Note: the PDK is modified. The flow below ran on ASAP7 with modified .lib files, in which the cells' delays, pin capacitances and power were randomly rescaled. The results are therefore not those of the original ASAP7. The other PDK files (.lef, .gds, wire RC) are unchanged.

## config.mk

```make
export PLATFORM = asap7
export DESIGN_NAME = rr_arbiter4_enc
export DESIGN_NICKNAME = d
export VERILOG_FILES = /design/src/rtl/rr_arbiter4_enc.sv
export SDC_FILE = /design/constraint.sdc
export NUM_CORES = 1
export LEC_CHECK = 0
export ABC_AREA = 0
export BUFFER_PORTS_ARGS = -buffer_cell BUFx2_ASAP7_75t_R
export CAP_MARGIN = 20
export CORE_MARGIN = 0.75
export CORE_UTILIZATION = 28
export CORNER = TC
export DETAILED_ROUTE_END_ITERATION = 8
export PLACE_DENSITY = 0.5
export SYNTH_ARGS = -nofsm -noshare
export SYNTH_HDL_FRONTEND = slang
export SYNTH_SLANG_ARGS = --single-unit
export TC_NLDM_LIB_FILES = /design/modified/asap7sc7p5t_AO_RVT_TT_nldm_211120.lib /design/modified/asap7sc7p5t_INVBUF_RVT_TT_nldm_220122.lib /design/modified/asap7sc7p5t_OA_RVT_TT_nldm_211120.lib /design/modified/asap7sc7p5t_SIMPLE_RVT_TT_nldm_211120.lib /design/modified/asap7sc7p5t_SEQ_RVT_TT_nldm_220123.lib
```

## constraint.sdc

```tcl
# times in ps, capacitances in fF
create_clock -name clk -period 440 [get_ports clk]
set_clock_uncertainty 10 [all_clocks]
set_input_delay 88 -clock clk [delete_from_list [all_inputs] [get_ports clk]]
set_output_delay 88 -clock clk [all_outputs]
set_load 3 [all_outputs]
```

## src/rtl/rr_arbiter4_enc.sv

```systemverilog
// rr_arbiter4_enc
//   Round-robin arbiter sharing one 4-to-2 encoded resource between 4
//   requesters. Grants are registered one-hot with a matching 2-bit index.
//   A hold-timeout lets a waiting requester preempt a long-running owner.
//
// Ports
//   clk        rising-edge clock
//   rst        asynchronous reset, active-high
//   req[3:0]   level-sensitive requests, bit i = requester i
//   gnt[3:0]   one-hot grant, zero when idle
//   gnt_idx    encoded index of gnt (2'b00 when no grant)
//   gnt_valid  |gnt
//   preempt    one-cycle pulse when a grant moved because of the hold timeout
module rr_arbiter4_enc #(
    parameter int MAX_HOLD = 8,
    parameter int CNT_W    = 4
) (
    input  logic       clk,
    input  logic       rst,
    input  logic [3:0] req,
    output logic [3:0] gnt,
    output logic [1:0] gnt_idx,
    output logic       gnt_valid,
    output logic       preempt
);

    typedef enum logic {IDLE, GRANT} state_t;

    // Last hold value before a waiting requester may take over.
    localparam logic [CNT_W-1:0] HOLD_LAST = CNT_W'(MAX_HOLD == 0 ? 0 : MAX_HOLD - 1);

    state_t           state, state_n;
    logic [3:0]       gnt_n;
    logic [1:0]       idx_n;
    logic [1:0]       ptr, ptr_n;
    logic [CNT_W-1:0] hold_cnt, hold_n;
    logic             pre_n;

    logic [3:0]       others;
    logic [3:0]       srch_req;
    logic [1:0]       srch_base;
    logic [1:0]       winner;

    // First set bit scanning base, base+1, ... (mod 4). Scanning the offsets
    // from far to near lets the nearest hit overwrite the others.
    function automatic logic [1:0] pick(input logic [3:0] r, input logic [1:0] base);
        logic [1:0] i;
        pick = base;
        for (int k = 3; k >= 0; k--) begin
            i = base + 2'(k);
            if (r[i]) pick = i;
        end
    endfunction

    assign others    = req & ~gnt;
    // From IDLE search from ptr; while granted, the next owner is searched
    // from the slot after the current owner, excluding the owner itself.
    assign srch_req  = (state == IDLE) ? req : others;
    assign srch_base = (state == IDLE) ? ptr : gnt_idx + 2'd1;
    assign winner    = pick(srch_req, srch_base);
    assign gnt_valid = |gnt;

    always_ff @(posedge clk or posedge rst) begin
        if (rst) begin
            state    <= IDLE;
            gnt      <= '0;
            gnt_idx  <= '0;
            preempt  <= 1'b0;
            ptr      <= '0;
            hold_cnt <= '0;
        end else begin
            state    <= state_n;
            gnt      <= gnt_n;
            gnt_idx  <= idx_n;
            preempt  <= pre_n;
            ptr      <= ptr_n;
            hold_cnt <= hold_n;
        end
    end

    always_comb begin
        state_n = state;
        gnt_n   = gnt;
        idx_n   = gnt_idx;
        ptr_n   = ptr;
        hold_n  = hold_cnt;
        pre_n   = 1'b0;
        case (state)
            IDLE: begin
                if (|req) begin
                    gnt_n   = 4'b0001 << winner;
                    idx_n   = winner;
                    hold_n  = '0;
                    state_n = GRANT;
                end
            end
            GRANT: begin
                if (!req[gnt_idx]) begin
                    // Release wins over timeout, so no preempt pulse here.
                    ptr_n = gnt_idx + 2'd1;
                    if (|others) begin
                        gnt_n  = 4'b0001 << winner;
                        idx_n  = winner;
                        hold_n = '0;
                    end else begin
                        gnt_n   = '0;
                        idx_n   = '0;
                        state_n = IDLE;
                    end
                end else if (MAX_HOLD != 0 && hold_cnt == HOLD_LAST && |others) begin
                    ptr_n  = gnt_idx + 2'd1;
                    gnt_n  = 4'b0001 << winner;
                    idx_n  = winner;
                    hold_n = '0;
                    pre_n  = 1'b1;
                end else if (MAX_HOLD != 0 && hold_cnt != HOLD_LAST) begin
                    // Saturating: a lone owner parks at HOLD_LAST so the first
                    // competing request afterwards preempts immediately.
                    hold_n = hold_cnt + 1'b1;
                end
            end
            default: begin
                state_n = IDLE;
                gnt_n   = '0;
                idx_n   = '0;
            end
        endcase
    end

endmodule

```

## asap7_excerpts/config.mk

```make
# Excerpt of asap7/config.mk
# A value set with ?= is a default, which the design's own settings replace.
export DONT_USE_CELLS          = *x1p*_ASAP7* *xp*_ASAP7*
export DONT_USE_CELLS          += SDF* ICG*
export PLACE_DENSITY ?= 0.60
export MIN_ROUTING_LAYER       ?= M2
export MIN_CLK_ROUTING_LAYER   ?= M4
export MAX_ROUTING_LAYER       ?= M7
```

## asap7_excerpts/tech.lef

```lef
# Excerpt of asap7/lef/asap7_tech_1x_201209.lef
LAYER M1
  TYPE ROUTING ;
  DIRECTION VERTICAL ;
  PITCH 0.036 ;
  WIDTH 0.018 ;
END M1
LAYER M2
  TYPE ROUTING ;
  DIRECTION HORIZONTAL ;
  WIDTH 0.018 ;
  PITCH 0.045 0.036 ;
END M2
LAYER M3
  TYPE ROUTING ;
  DIRECTION VERTICAL ;
  PITCH 0.036 ;
  WIDTH 0.018 ;
END M3
LAYER M4
  TYPE ROUTING ;
  DIRECTION HORIZONTAL ;
  PITCH 0.048 ;
  WIDTH 0.024 ;
END M4
LAYER M5
  TYPE ROUTING ;
  DIRECTION VERTICAL ;
  PITCH 0.048 ;
  WIDTH 0.024 ;
END M5
LAYER M6
  TYPE ROUTING ;
  DIRECTION HORIZONTAL ;
  PITCH 0.064 ;
  WIDTH 0.032 ;
END M6
LAYER M7
  TYPE ROUTING ;
  DIRECTION VERTICAL ;
  PITCH 0.064 ;
  WIDTH 0.032 ;
  TYPE ROUTING ;
  DIRECTION VERTICAL ;
END M7
# Excerpt of asap7/lef/asap7sc7p5t_28_R_1x_220121a.lef
SITE asap7sc7p5t
  CLASS CORE ;
  SIZE 0.054 BY 0.270 ;
END asap7sc7p5t
```

## asap7_excerpts/setRC.tcl

```tcl
# Excerpt of asap7/setRC.tcl
# Resistance in kohm and capacitance in fF, per um of wire. Final timing uses extracted values instead.
set_layer_rc -layer M2 -resistance 4.62311E-02 -capacitance 1.84542E-01
set_layer_rc -layer M3 -resistance 3.63251E-02 -capacitance 1.53955E-01
set_layer_rc -layer M4 -resistance 2.03083E-02 -capacitance 1.89434E-01
set_layer_rc -layer M5 -resistance 1.93005E-02 -capacitance 1.71593E-01
set_layer_rc -layer M6 -resistance 1.18619E-02 -capacitance 1.76146E-01
set_layer_rc -layer M7 -resistance 1.25311E-02 -capacitance 1.47030E-01
set_wire_rc -signal -resistance 3.23151E-02 -capacitance 1.73323E-01
set_wire_rc -clock -resistance 5.13971E-02 -capacitance 1.44549E-01
```

## asap7_excerpts/modified/cells.lib

```liberty
/* modified .lib (not the original values) */
/* Excerpt of the modified library that the flow read. It holds, for a selection of cell families,
   the type with the most total area after synthesis. Some cells of the worst setup path after
   layout are included. Some of that path's arcs have their delay table, with only the index points
   near the path's slews and loads. Of an arc's conditions, only those that set its delay on the
   path are kept. The other tables are samples, cut to their first index points. All files have the
   units and conditions of the first. Everything else is left out. */
/* /design/modified/asap7sc7p5t_AO_RVT_TT_nldm_211120.lib (modified) */
library (asap7sc7p5t_AO_RVT_TT_nldm_211120) {
  delay_model : table_lookup;
  capacitive_load_unit (1,ff);
  leakage_power_unit : "1pW";
  time_unit : "1ps";
  voltage_unit : "1V";
  nom_voltage : 0.7;
  lu_table_template (delay_template_7x7_x1) {
    variable_1 : input_net_transition;
    variable_2 : total_output_net_capacitance;
  }
  power_lut_template (power_template_7x7_x1) {
    variable_1 : input_transition_time;
    variable_2 : total_output_net_capacitance;
  }
  cell (AO32x1_ASAP7_75t_R) {
    area : 0.11664;
    leakage_power () {
      value : 181.99;
    }
    pin (Y) {
      direction : output;
      function : "(A1 * A2 * A3) + (B1 * B2)";
      timing () {
        related_pin : "B1";
        timing_sense : positive_unate;
        timing_type : combinational;
        when : "(A1 * A2 * !A3 * B2)";
        cell_rise (delay_template_7x7_x1) {
          index_1 ("20, 40, 80");
          index_2 ("0.72, 1.44");
          values ( \
            "24.4686, 27.9602", \
            "29.4384, 32.9995", \
            "36.2647, 39.9515" \
          );
        }
      }
      internal_power () {
        related_pin : "B2";
        when : "(!A1 * !A2 * !A3 * B1)";
        rise_power (power_template_7x7_x1) {
          index_1 ("5, 10");
          index_2 ("0.72, 1.44");
          values ( \
            "0.0986237, 0.102201", \
            "0.0962006, 0.0997363" \
          );
        }
      }
    }
    pin (A1) {
      direction : input;
      capacitance : 0.633023;
    }
    pin (A2) {
      direction : input;
      capacitance : 0.525259;
    }
    pin (A3) {
      direction : input;
      capacitance : 0.586312;
    }
    pin (B1) {
      direction : input;
      capacitance : 0.558244;
    }
    pin (B2) {
      direction : input;
      capacitance : 0.505428;
    }
  }
}
/* /design/modified/asap7sc7p5t_INVBUF_RVT_TT_nldm_220122.lib (modified) */
library (asap7sc7p5t_INVBUF_RVT_TT_nldm_211120) {
  lu_table_template (delay_template_7x7_x1) {
    variable_1 : input_net_transition;
    variable_2 : total_output_net_capacitance;
  }
  cell (BUFx8_ASAP7_75t_R) {
    area : 0.17496;
    leakage_power () {
      value : 797.405;
    }
    pin (Y) {
      direction : output;
      function : "A";
      timing () {
        related_pin : "A";
        timing_sense : positive_unate;
        timing_type : combinational;
        cell_rise (delay_template_7x7_x1) {
          index_1 ("5, 10");
          index_2 ("5.76, 11.52, 23.04");
          values ( \
            "17.5067, 20.4625, 25.5429", \
            "18.7999, 21.7518, 26.8408" \
          );
        }
      }
    }
    pin (A) {
      direction : input;
      capacitance : 1.2099;
    }
  }
  cell (INVx1_ASAP7_75t_R) {
    area : 0.04374;
    leakage_power () {
      value : 51.1588;
    }
    pin (Y) {
      direction : output;
      function : "!A";
      timing () {
        related_pin : "A";
        timing_sense : negative_unate;
        timing_type : combinational;
        cell_rise (delay_template_7x7_x1) {
          index_1 ("5, 10");
          index_2 ("0.72, 1.44, 2.88");
          values ( \
            "5.94015, 8.46348, 13.3949", \
            "7.48145, 9.98967, 14.8891" \
          );
        }
      }
    }
    pin (A) {
      direction : input;
      capacitance : 0.787309;
    }
  }
}
/* /design/modified/asap7sc7p5t_OA_RVT_TT_nldm_211120.lib (modified) */
library (asap7sc7p5t_OA_RVT_TT_nldm_211120) {
  lu_table_template (delay_template_7x7_x1) {
    variable_1 : input_net_transition;
    variable_2 : total_output_net_capacitance;
  }
  power_lut_template (power_template_7x7_x1) {
    variable_1 : input_transition_time;
    variable_2 : total_output_net_capacitance;
  }
  cell (OA211x2_ASAP7_75t_R) {
    area : 0.11664;
    pin (Y) {
      direction : output;
      function : "(A1 * B * C) + (A2 * B * C)";
      timing () {
        related_pin : "B";
        timing_sense : positive_unate;
        timing_type : combinational;
        when : "(A1 * A2 * C)";
        cell_fall (delay_template_7x7_x1) {
          index_1 ("40, 80");
          index_2 ("2.88, 5.76, 11.52");
          values ( \
            "53.7657, 60.5095, 71.6691", \
            "68.3672, 75.0828, 86.2844" \
          );
        }
      }
    }
    pin (A1) {
      direction : input;
      capacitance : 0.727257;
    }
    pin (A2) {
      direction : input;
      capacitance : 0.770193;
    }
    pin (B) {
      direction : input;
      capacitance : 0.58678;
    }
    pin (C) {
      direction : input;
      capacitance : 0.602636;
    }
  }
  cell (OA21x2_ASAP7_75t_R) {
    area : 0.10206;
    leakage_power () {
      value : 220.499;
    }
    pin (Y) {
      direction : output;
      function : "(A1 * B) + (A2 * B)";
      internal_power () {
        related_pin : "B";
        when : "(!A1 * A2)";
        rise_power (power_template_7x7_x1) {
          index_1 ("5, 10");
          index_2 ("1.44, 2.88, 5.76");
          values ( \
            "0.164767, 0.172729, 0.180807", \
            "0.161254, 0.168976, 0.177261" \
          );
        }
      }
    }
    pin (A1) {
      direction : input;
      capacitance : 0.826479;
    }
    pin (A2) {
      direction : input;
      capacitance : 0.871488;
    }
    pin (B) {
      direction : input;
      capacitance : 0.853254;
    }
  }
}
/* /design/modified/asap7sc7p5t_SIMPLE_RVT_TT_nldm_211120.lib (modified) */
library (asap7sc7p5t_SIMPLE_RVT_TT_nldm_211120) {
  lu_table_template (delay_template_7x7_x1) {
    variable_1 : input_net_transition;
    variable_2 : total_output_net_capacitance;
  }
  cell (AND2x2_ASAP7_75t_R) {
    area : 0.08748;
    leakage_power () {
      value : 236.662;
    }
    pin (Y) {
      direction : output;
      function : "(A * B)";
      timing () {
        related_pin : "A";
        timing_sense : positive_unate;
        timing_type : combinational;
        cell_rise (delay_template_7x7_x1) {
          index_1 ("5, 10");
          index_2 ("1.44, 2.88, 5.76");
          values ( \
            "15.3048, 18.127, 23.0304", \
            "16.2589, 19.0726, 23.9947" \
          );
        }
      }
    }
    pin (A) {
      direction : input;
      capacitance : 0.536492;
    }
    pin (B) {
      direction : input;
      capacitance : 0.584217;
    }
  }
  cell (NAND2x1_ASAP7_75t_R) {
    area : 0.08748;
    leakage_power () {
      value : 104.921;
    }
    pin (Y) {
      direction : output;
      function : "(!A) + (!B)";
      timing () {
        related_pin : "B";
        timing_sense : negative_unate;
        timing_type : combinational;
        cell_rise (delay_template_7x7_x1) {
          index_1 ("20, 40");
          index_2 ("2.88, 5.76");
          values ( \
            "19.9333, 30.0524", \
            "26.2999, 36.7983" \
          );
        }
      }
    }
    pin (A) {
      direction : input;
      capacitance : 1.18822;
    }
    pin (B) {
      direction : input;
      capacitance : 1.1884;
    }
  }
  cell (NOR3x1_ASAP7_75t_R) {
    area : 0.16038;
    leakage_power () {
      value : 103.055;
    }
    pin (Y) {
      direction : output;
      function : "(!A * !B * !C)";
      timing () {
        related_pin : "B";
        timing_sense : negative_unate;
        timing_type : combinational;
        cell_fall (delay_template_7x7_x1) {
          index_1 ("40, 80");
          index_2 ("2.88, 5.76");
          values ( \
            "34.3798, 45.6081", \
            "45.9232, 60.5462" \
          );
        }
      }
    }
    pin (A) {
      direction : input;
      capacitance : 1.88165;
    }
    pin (B) {
      direction : input;
      capacitance : 1.82784;
    }
    pin (C) {
      direction : input;
      capacitance : 1.76634;
    }
  }
  cell (OR3x1_ASAP7_75t_R) {
    area : 0.08748;
    leakage_power () {
      value : 122.495;
    }
    pin (Y) {
      direction : output;
      function : "(A) + (B) + (C)";
    }
    pin (A) {
      direction : input;
      capacitance : 0.816282;
    }
    pin (B) {
      direction : input;
      capacitance : 0.763226;
    }
    pin (C) {
      direction : input;
      capacitance : 0.76362;
    }
  }
  cell (OR4x1_ASAP7_75t_R) {
    area : 0.10206;
    pin (Y) {
      direction : output;
      function : "(A) + (B) + (C) + (D)";
      timing () {
        related_pin : "D";
        timing_sense : positive_unate;
        timing_type : combinational;
        cell_fall (delay_template_7x7_x1) {
          index_1 ("20, 40");
          index_2 ("0.72, 1.44");
          values ( \
            "47.0633, 51.9174", \
            "51.1238, 55.9638" \
          );
        }
      }
    }
    pin (A) {
      direction : input;
      capacitance : 0.822721;
    }
    pin (B) {
      direction : input;
      capacitance : 0.76156;
    }
    pin (C) {
      direction : input;
      capacitance : 0.755932;
    }
    pin (D) {
      direction : input;
      capacitance : 0.78278;
    }
  }
  cell (TIEHIx1_ASAP7_75t_R) {
    area : 0.04374;
    leakage_power () {
      value : 1.09604;
    }
    pin (H) {
      direction : output;
      function : "1";
    }
  }
  cell (XOR2x2_ASAP7_75t_R) {
    area : 0.16038;
    leakage_power () {
      value : 361.335;
    }
    pin (Y) {
      direction : output;
      function : "(A * !B) + (!A * B)";
      timing () {
        related_pin : "A";
        timing_sense : positive_unate;
        timing_type : combinational;
        when : "!B";
        cell_rise (delay_template_7x7_x1) {
          index_1 ("5, 10, 20");
          index_2 ("1.44, 2.88");
          values ( \
            "23.7412, 27.7677", \
            "24.9845, 29.0082", \
            "27.2898, 31.2947" \
          );
        }
      }
    }
    pin (A) {
      direction : input;
      capacitance : 0.966879;
    }
    pin (B) {
      direction : input;
      capacitance : 1.02063;
    }
  }
}
/* /design/modified/asap7sc7p5t_SEQ_RVT_TT_nldm_220123.lib (modified) */
library (asap7sc7p5t_SEQ_RVT_TT_nldm_220123) {
  lu_table_template (delay_template_7x7) {
    variable_1 : input_net_transition;
    variable_2 : total_output_net_capacitance;
  }
  power_lut_template (passive_power_template_7x1) {
    variable_1 : input_transition_time;
  }
  cell (DFFASRHQNx1_ASAP7_75t_R) {
    area : 0.37908;
    leakage_power () {
      value : 383.778;
    }
    pin (QN) {
      direction : output;
      function : "IQN";
      timing () {
        related_pin : "CLK";
        timing_sense : non_unate;
        timing_type : rising_edge;
        cell_rise (delay_template_7x7) {
          index_1 ("10, 20, 40");
          index_2 ("2.88, 5.76, 11.52");
          values ( \
            "73.4034, 88.9222, 115.629", \
            "77.1033, 92.6167, 119.346", \
            "83.2348, 98.7526, 125.455" \
          );
        }
      }
    }
    pin (CLK) {
      direction : input;
      capacitance : 0.661946;
      internal_power () {
        when : "(!D * !RESETN * !SETN * !QN)";
        rise_power (passive_power_template_7x1) {
          index_1 ("5, 10, 20");
          values ( \
            "0.339108, 0.335417, 0.32922" \
          );
        }
      }
    }
    pin (D) {
      direction : input;
      capacitance : 0.803201;
    }
    pin (RESETN) {
      direction : input;
      capacitance : 1.0579;
    }
    pin (SETN) {
      direction : input;
      capacitance : 1.54361;
    }
    ff (IQN,IQNN) {
      clear : "!SETN";
      clocked_on : "CLK";
      next_state : "!D";
      preset : "!RESETN";
    }
  }
}
```

# results with the modified .lib
# Yosys cells after proc, flatten, opt, wreduce, memory -nomap -nowiden
# Cells that the tools add are included.
[classes]
reduce_logical = 7
muxes = 41
bitwise_logic = 3
n_shift = 1
add_sub_neg = 5
n_eq_ne = 7
magnitude_cmp = 5
[op_table]
columns = ["cell", "count"]
rows = [
  ["$mux W4", 10],
  ["$mux W2", 11],
  ["$pmux W4 S2", 2],
  ["$lt A2 B3 Y1 const B", 5],
  ["$reduce_or A4 Y1", 3],
  ["$mux W1", 11],
  ["$bmux W1 S2", 5],
  ["$add A2 B1 Y2 const B", 2],
  ["$add A2 B2 Y2 const B", 2],
  ["$add A4 B1 Y4 const B", 1],
  ["$and A4 B4 Y4", 1],
  ["$eq A4 B3 Y1 const B", 1],
  ["$ne A2 B1 Y1 const B", 2],
  ["$ne A4 B2 Y1 const B", 1],
  ["$ne A4 B3 Y1 const B", 1],
  ["$not A4 Y4", 1],
  ["$pmux W2 S2", 1],
  ["$reduce_and A2 Y1", 2],
  ["$shl A1 B2 Y4 const A", 1],
  ["$ne A3 B1 Y1 const B", 1],
  ["$ne A3 B2 Y1 const B", 1],
  ["$reduce_and A3 Y1", 1],
  ["$pmux W1 S2", 1],
  ["$logic_and A1 B1 Y1", 1],
  ["$not A1 Y1", 1],
]
[word_totals]
regBits = 14
out_inout_bits = 8

# Longest topological paths before layout
[depth]
depth_word = 13
depth_mapped = 6
ltp_nobuf = 5

# Worst setup path before layout
# OpenSTA, ideal clock, no wires.
[synth_path]
kind = "flip-flop to flip-flop"
start = "register hold_cnt[0]"
end = "register gnt[0]"
arrival_ps = 276.9
required_time_ps = 405.3
setup_time_ps = 24.7
path_stages_with_launch = 6
slack_ps = 128.4
n_path_buf = 0
path_cell_list = "DFFASRHQNx1 NOR3x1 OA211x2 OR4x1 NAND2x1 AO32x1"
[synth_between]
elab_chain_cells = 4
[synth_rtl]
columns = ["element", "line_no", "rtl"]
rows = [
  ["start: declaration", "36", "logic [CNT_W-1:0] hold_cnt, hold_n;"],
  ["start signal: assignment", "77", "hold_cnt <= hold_n;"],
  ["$eq A4 B3 Y1", "110", "end else if (MAX_HOLD != 0 && hold_cnt == HOLD_LAST && |others) begin"],
  ["$logic_and A1 B1 Y1", "110", ""],
  ["$ne A3 B2 Y1 (no line)", "--", ""],
  ["$reduce_and A2 Y1 (no line)", "--", ""],
  ["end signal: assignment", "73", "gnt <= gnt_n;"],
  ["end: declaration", "21", "output logic [3:0] gnt,"],
]
# No other way between the ends.
# A chain may end at the register's enable or synchronous reset.

# Worst setup path after layout
[layout_path]
start = "register hold_cnt[1]"
end = "register gnt[2]"
# The elaborated chain is that of the path after synthesis.

# Use of the excerpt's cells after synthesis
[synth_cell_usage]
columns = ["lib_cell", "count", "total_area_um2"]
rows = [
  ["DFFASRHQNx1", 14, 5.307],
  ["OA21x2", 12, 1.225],
  ["AO32x1", 7, 0.816],
  ["AND2x2", 9, 0.787],
  ["INVx1", 18, 0.787],
  ["NAND2x1", 6, 0.525],
  ["NOR3x1", 3, 0.481],
  ["OR3x1", 5, 0.437],
  ["OR4x1", 3, 0.306],
  ["OA211x2", 2, 0.233],
  ["BUFx8", 1, 0.175],
  ["XOR2x2", 1, 0.160],
  ["TIEHIx1", 1, 0.044],
  ["other types (16)", 38, 5.220],
  ["total", 120, 16.505],
]

# Worst setup path after layout, arc by arc
# With extracted wires. A load is pins plus wire; the timer also models wire resistance, so a delay can differ from the table's value at that load.
[layout_launch]
kind = "flip-flop to flip-flop"
launch_clk_at_ps = 36.6
[layout_arcs]
columns = ["lib_cell", "arc", "edge_in_out", "wire_delay_in_ps", "input_slew_ps", "load_fF", "arc_delay_ps", "t_out_ps"]
rows = [
  ["DFFASRHQNx1", "CLK -> QN", "rise -> rise", 0.0, 26.9, 5.12, 91.0, 127.7],
  ["NOR3x1", "B -> Y", "rise -> fall", 0.4, 66.0, 3.67, 45.4, 173.4],
  ["OA211x2", "B -> Y", "fall -> fall", 0.5, 49.8, 3.38, 58.4, 232.3],
  ["OR4x1", "D -> Y", "fall -> fall", 0.4, 23.7, 1.26, 51.5, 284.1],
  ["NAND2x1", "B -> Y", "fall -> rise", 0.1, 22.7, 4.26, 25.3, 309.5],
  ["AO32x1", "B1 -> Y", "rise -> rise", 0.7, 44.3, 0.97, 31.4, 341.5],
]
[layout_capture]
arrival_ps = 341.6
required_time_ps = 447.5
slack_ps = 105.9

# results with the modified .lib
==> out/qor.txt <==
Status - finished clean
Grt ovf - 0
Cts repair resizes - 0
Asr flop ratio synth - 100%
Critical-path top delay cell - DFFASRHQNx1
Fin crit period - 334 ps
CP peak stage delay - 91 ps
CP bufs+invs - 0
Grt peak-use layer - M2
Pre-CTS setup slack - 110 ps
Die X - 9.18 um
Max-cap violations - 0
Global-route wire length before repair - 539 um
Drt drc - 0
Diode count - 0
Via count - 1215
Htree depth - 1
Cells after synthesis - 120
PwrDens - 15900 mW/mm2
Most common cell after layout, fill and taps aside - INVx1
Cells along the critical path - NOR3x1 -> OA211x2 -> OR4x1 -> NAND2x1 -> AO32x1
DRT Wirelength - 329 um
All-Layer GR Usage - 5.10%
Drt initial violations - 20
Core area - 58.0 um2
1st-pass router iterations - 2
Worst Setup Start Kind - flip-flop
Synth Cell Area - 16.5 um2
Post-layout util - 34.1%
CP endpoint kind - flip-flop
Leakage power - 17.2 nW
Area delta synth->final - 19.7%
M4 Usage GRT - 2.06%
Synth Flop Type - DFFASRHQNx1
Initial Utilization - 28.5%
Postcts setup bufs - 0
M2 Routed Length - 135 um
Top Ports - 14
Largest family of logic cells by synthesized area - compound AO/OA/AOI/OAI gates
Area of the die - 84.2 um2
Max Buffers Root-to-Sink - 2
Top delay family on crit path - simple AND/OR/NAND/NOR gates
Routability cong. - 0.520
Final Max Tran Viols - 0
Crit Path Max Fanout - 6
Distinct cells, synth - 29
Drt wl/cell - 1.60 um
Final setup margin - 106 ps
Fillers - 279
Routed wl M3 - 161 um
Clock sink total - 14
Fin crit share - 75.9%
DRT antenna net count - 0
Nets - 156
Commonest cells after routing, fill and taps aside - 18 x INVx1, 16 x BUFx2, 14 x DFFASRHQNx1, 14 x TIEHIx1, 12 x OA21x2
FF-to-FF path depth - 5
M3 Use GR - 10.1%
Routed wl M4 - 24 um
Final Power - 0.315 mW
XOR/XNOR share of the synthesized area - 0.972%
Register area share after synthesis - 32.2%
Clock Latency Late Sink - 37 ps
Reg2reg start - hold_cnt[1]$_DFFE_PP0P_
Worst hold slack - 61.4 ps
Synth Register Bits - 14
Routing usage on M2 - 11.1%
Count of hold-fix buffers inserted at cts - 0
Largest net degree at the start of global routing - 19
Adder-Cell Fraction of Synth Area - 0%
RSZ-0062 raised after global routing - no
Slew @ Worst Pin - 142 ps
CTS tree - built
Clock root buffer - BUFx2
Critical path arrival - 342 ps
Worst-path clk slew - 27 ps
Die Span Y - 9.18 um
Worst R2R End - gnt[2]$_DFFE_PP0P_
Vias in the first global route - 1153
Synth warn - 1
Hold Vio Cnt, Final - 0
Rel. slew slack - 55.7%
F_max - 2990 MHz
Vias per cell - 5.93
Setup TNS - 0 ps
Setup Viol. Count Final - 0
Tightest Hold Check Type - primary input to async pin
Register-to-Register Setup Slack - 106 ps
Max IR drop VDD - 2.74 mV
CP required - 448 ps
Compound-Gate Fraction of Synth Area - 38.0%
Cts bufs inserted - 3
Post-DP HPWL - 263 um
Simple-gate portion of the synthesized area - 21.6%
Share of layout cells above drive strength 1 - 40.3%
PortBufs - 13
Syn Area/Cell - 0.138 um2
Critical path class - flip-flop to flip-flop
Rows - 28
-- routing by layer --
| metal | part of all wire (%) | vias up |
|---|---|---|
| M7 | 0 | - |
| M6 | 0 | 0 |
| M5 | 2.1 | 0 |
| M4 | 7.3 | 6 |
| M3 | 49 | 54 |
| M2 | 41 | 673 |
| M1 | - | 482 |
-- Yosys cell counts (2+ instances only) --
cell type | n | area [um2]
AO32x1 | 7 | 0.816
NOR2x1 | 3 | 0.262
NAND2x1 | 6 | 0.525
AND3x1 | 3 | 0.262
OA21x2 | 12 | 1.22
OR3x1 | 5 | 0.437
AO22x2 | 5 | 0.729
AOI211x1 | 2 | 0.350
OR4x1 | 3 | 0.306
OA211x2 | 2 | 0.233
AO211x2 | 2 | 0.467
AO31x2 | 2 | 0.467
AOI21x1 | 2 | 0.233
NOR3x1 | 3 | 0.481
OA31x2 | 4 | 0.875
AND2x2 | 9 | 0.787
DFFASRHQNx1 | 14 | 5.31
AO21x1 | 3 | 0.262
INVx1 | 18 | 0.787
OAI21x1 | 4 | 0.467
OR2x2 | 3 | 0.262
-- flip-flops by register name (all words and copies together) (netlist names) --
name and flops:
gnt_idx 2, hold_cnt 4, preempt 1, state 1
gnt 4, ptr 2
-- through the flow --
stage          area [um2]  std cells
6_report             19.8        205
5_1_grt              19.8        205
4_1_cts              19.8        205
3_5_place_dp         19.4        201
3_3_place_gp         19.4        201
2_1_floorplan        17.1        133
-- where the power goes --
part	switching (mW)	leakage (nW)	internal (mW)
Combinational	0.119	13.6	0.0840
Clock	0.0166	0.570	0.00910
Sequential	0.0199	3.06	0.0661
-- worst max-delay path by stage --
stage               slack, ps                 end  cells after the start                    start
finish                    106  gnt[2]$_DFFE_PP0P_                      5  hold_cnt[1]$_DFFE_PP0P_
global route               96  gnt[0]$_DFFE_PP0P_                      5  hold_cnt[1]$_DFFE_PP0P_
CTS                       107  gnt[2]$_DFFE_PP0P_                      5  hold_cnt[1]$_DFFE_PP0P_
detailed placement        110  gnt[2]$_DFFE_PP0P_                      6                   req[1]
global placement          112  gnt[2]$_DFFE_PP0P_                      6                   req[1]
floorplan                 128  gnt[0]$_DFFE_PP0P_                      5  hold_cnt[0]$_DFFE_PP0P_
-- cell type report --
type | instances | area [um2] | area share (%)
clock buffers | 4 | 0.335 | 1.70
tie cells | 14 | 0.612 | 3.10
multi-input cells | 84 | 9.99 | 50.6
inverters | 19 | 0.846 | 4.28
well taps | 56 | 1.63 | 8.27
flip-flops and latches | 14 | 5.31 | 26.9
repair buffers | 14 | 1.04 | 5.24
-- kinds of logic (layout without fill, tap and decap cells) --
logic type | Yosys count | count (layout)
other cells | 1 | 14
compound gates | 46 | 46
simple gates | 37 | 37
flops | 14 | 14
buf+inv | 21 | 37
xor+xnor | 1 | 1
Power figures use the tool's default switching activity.
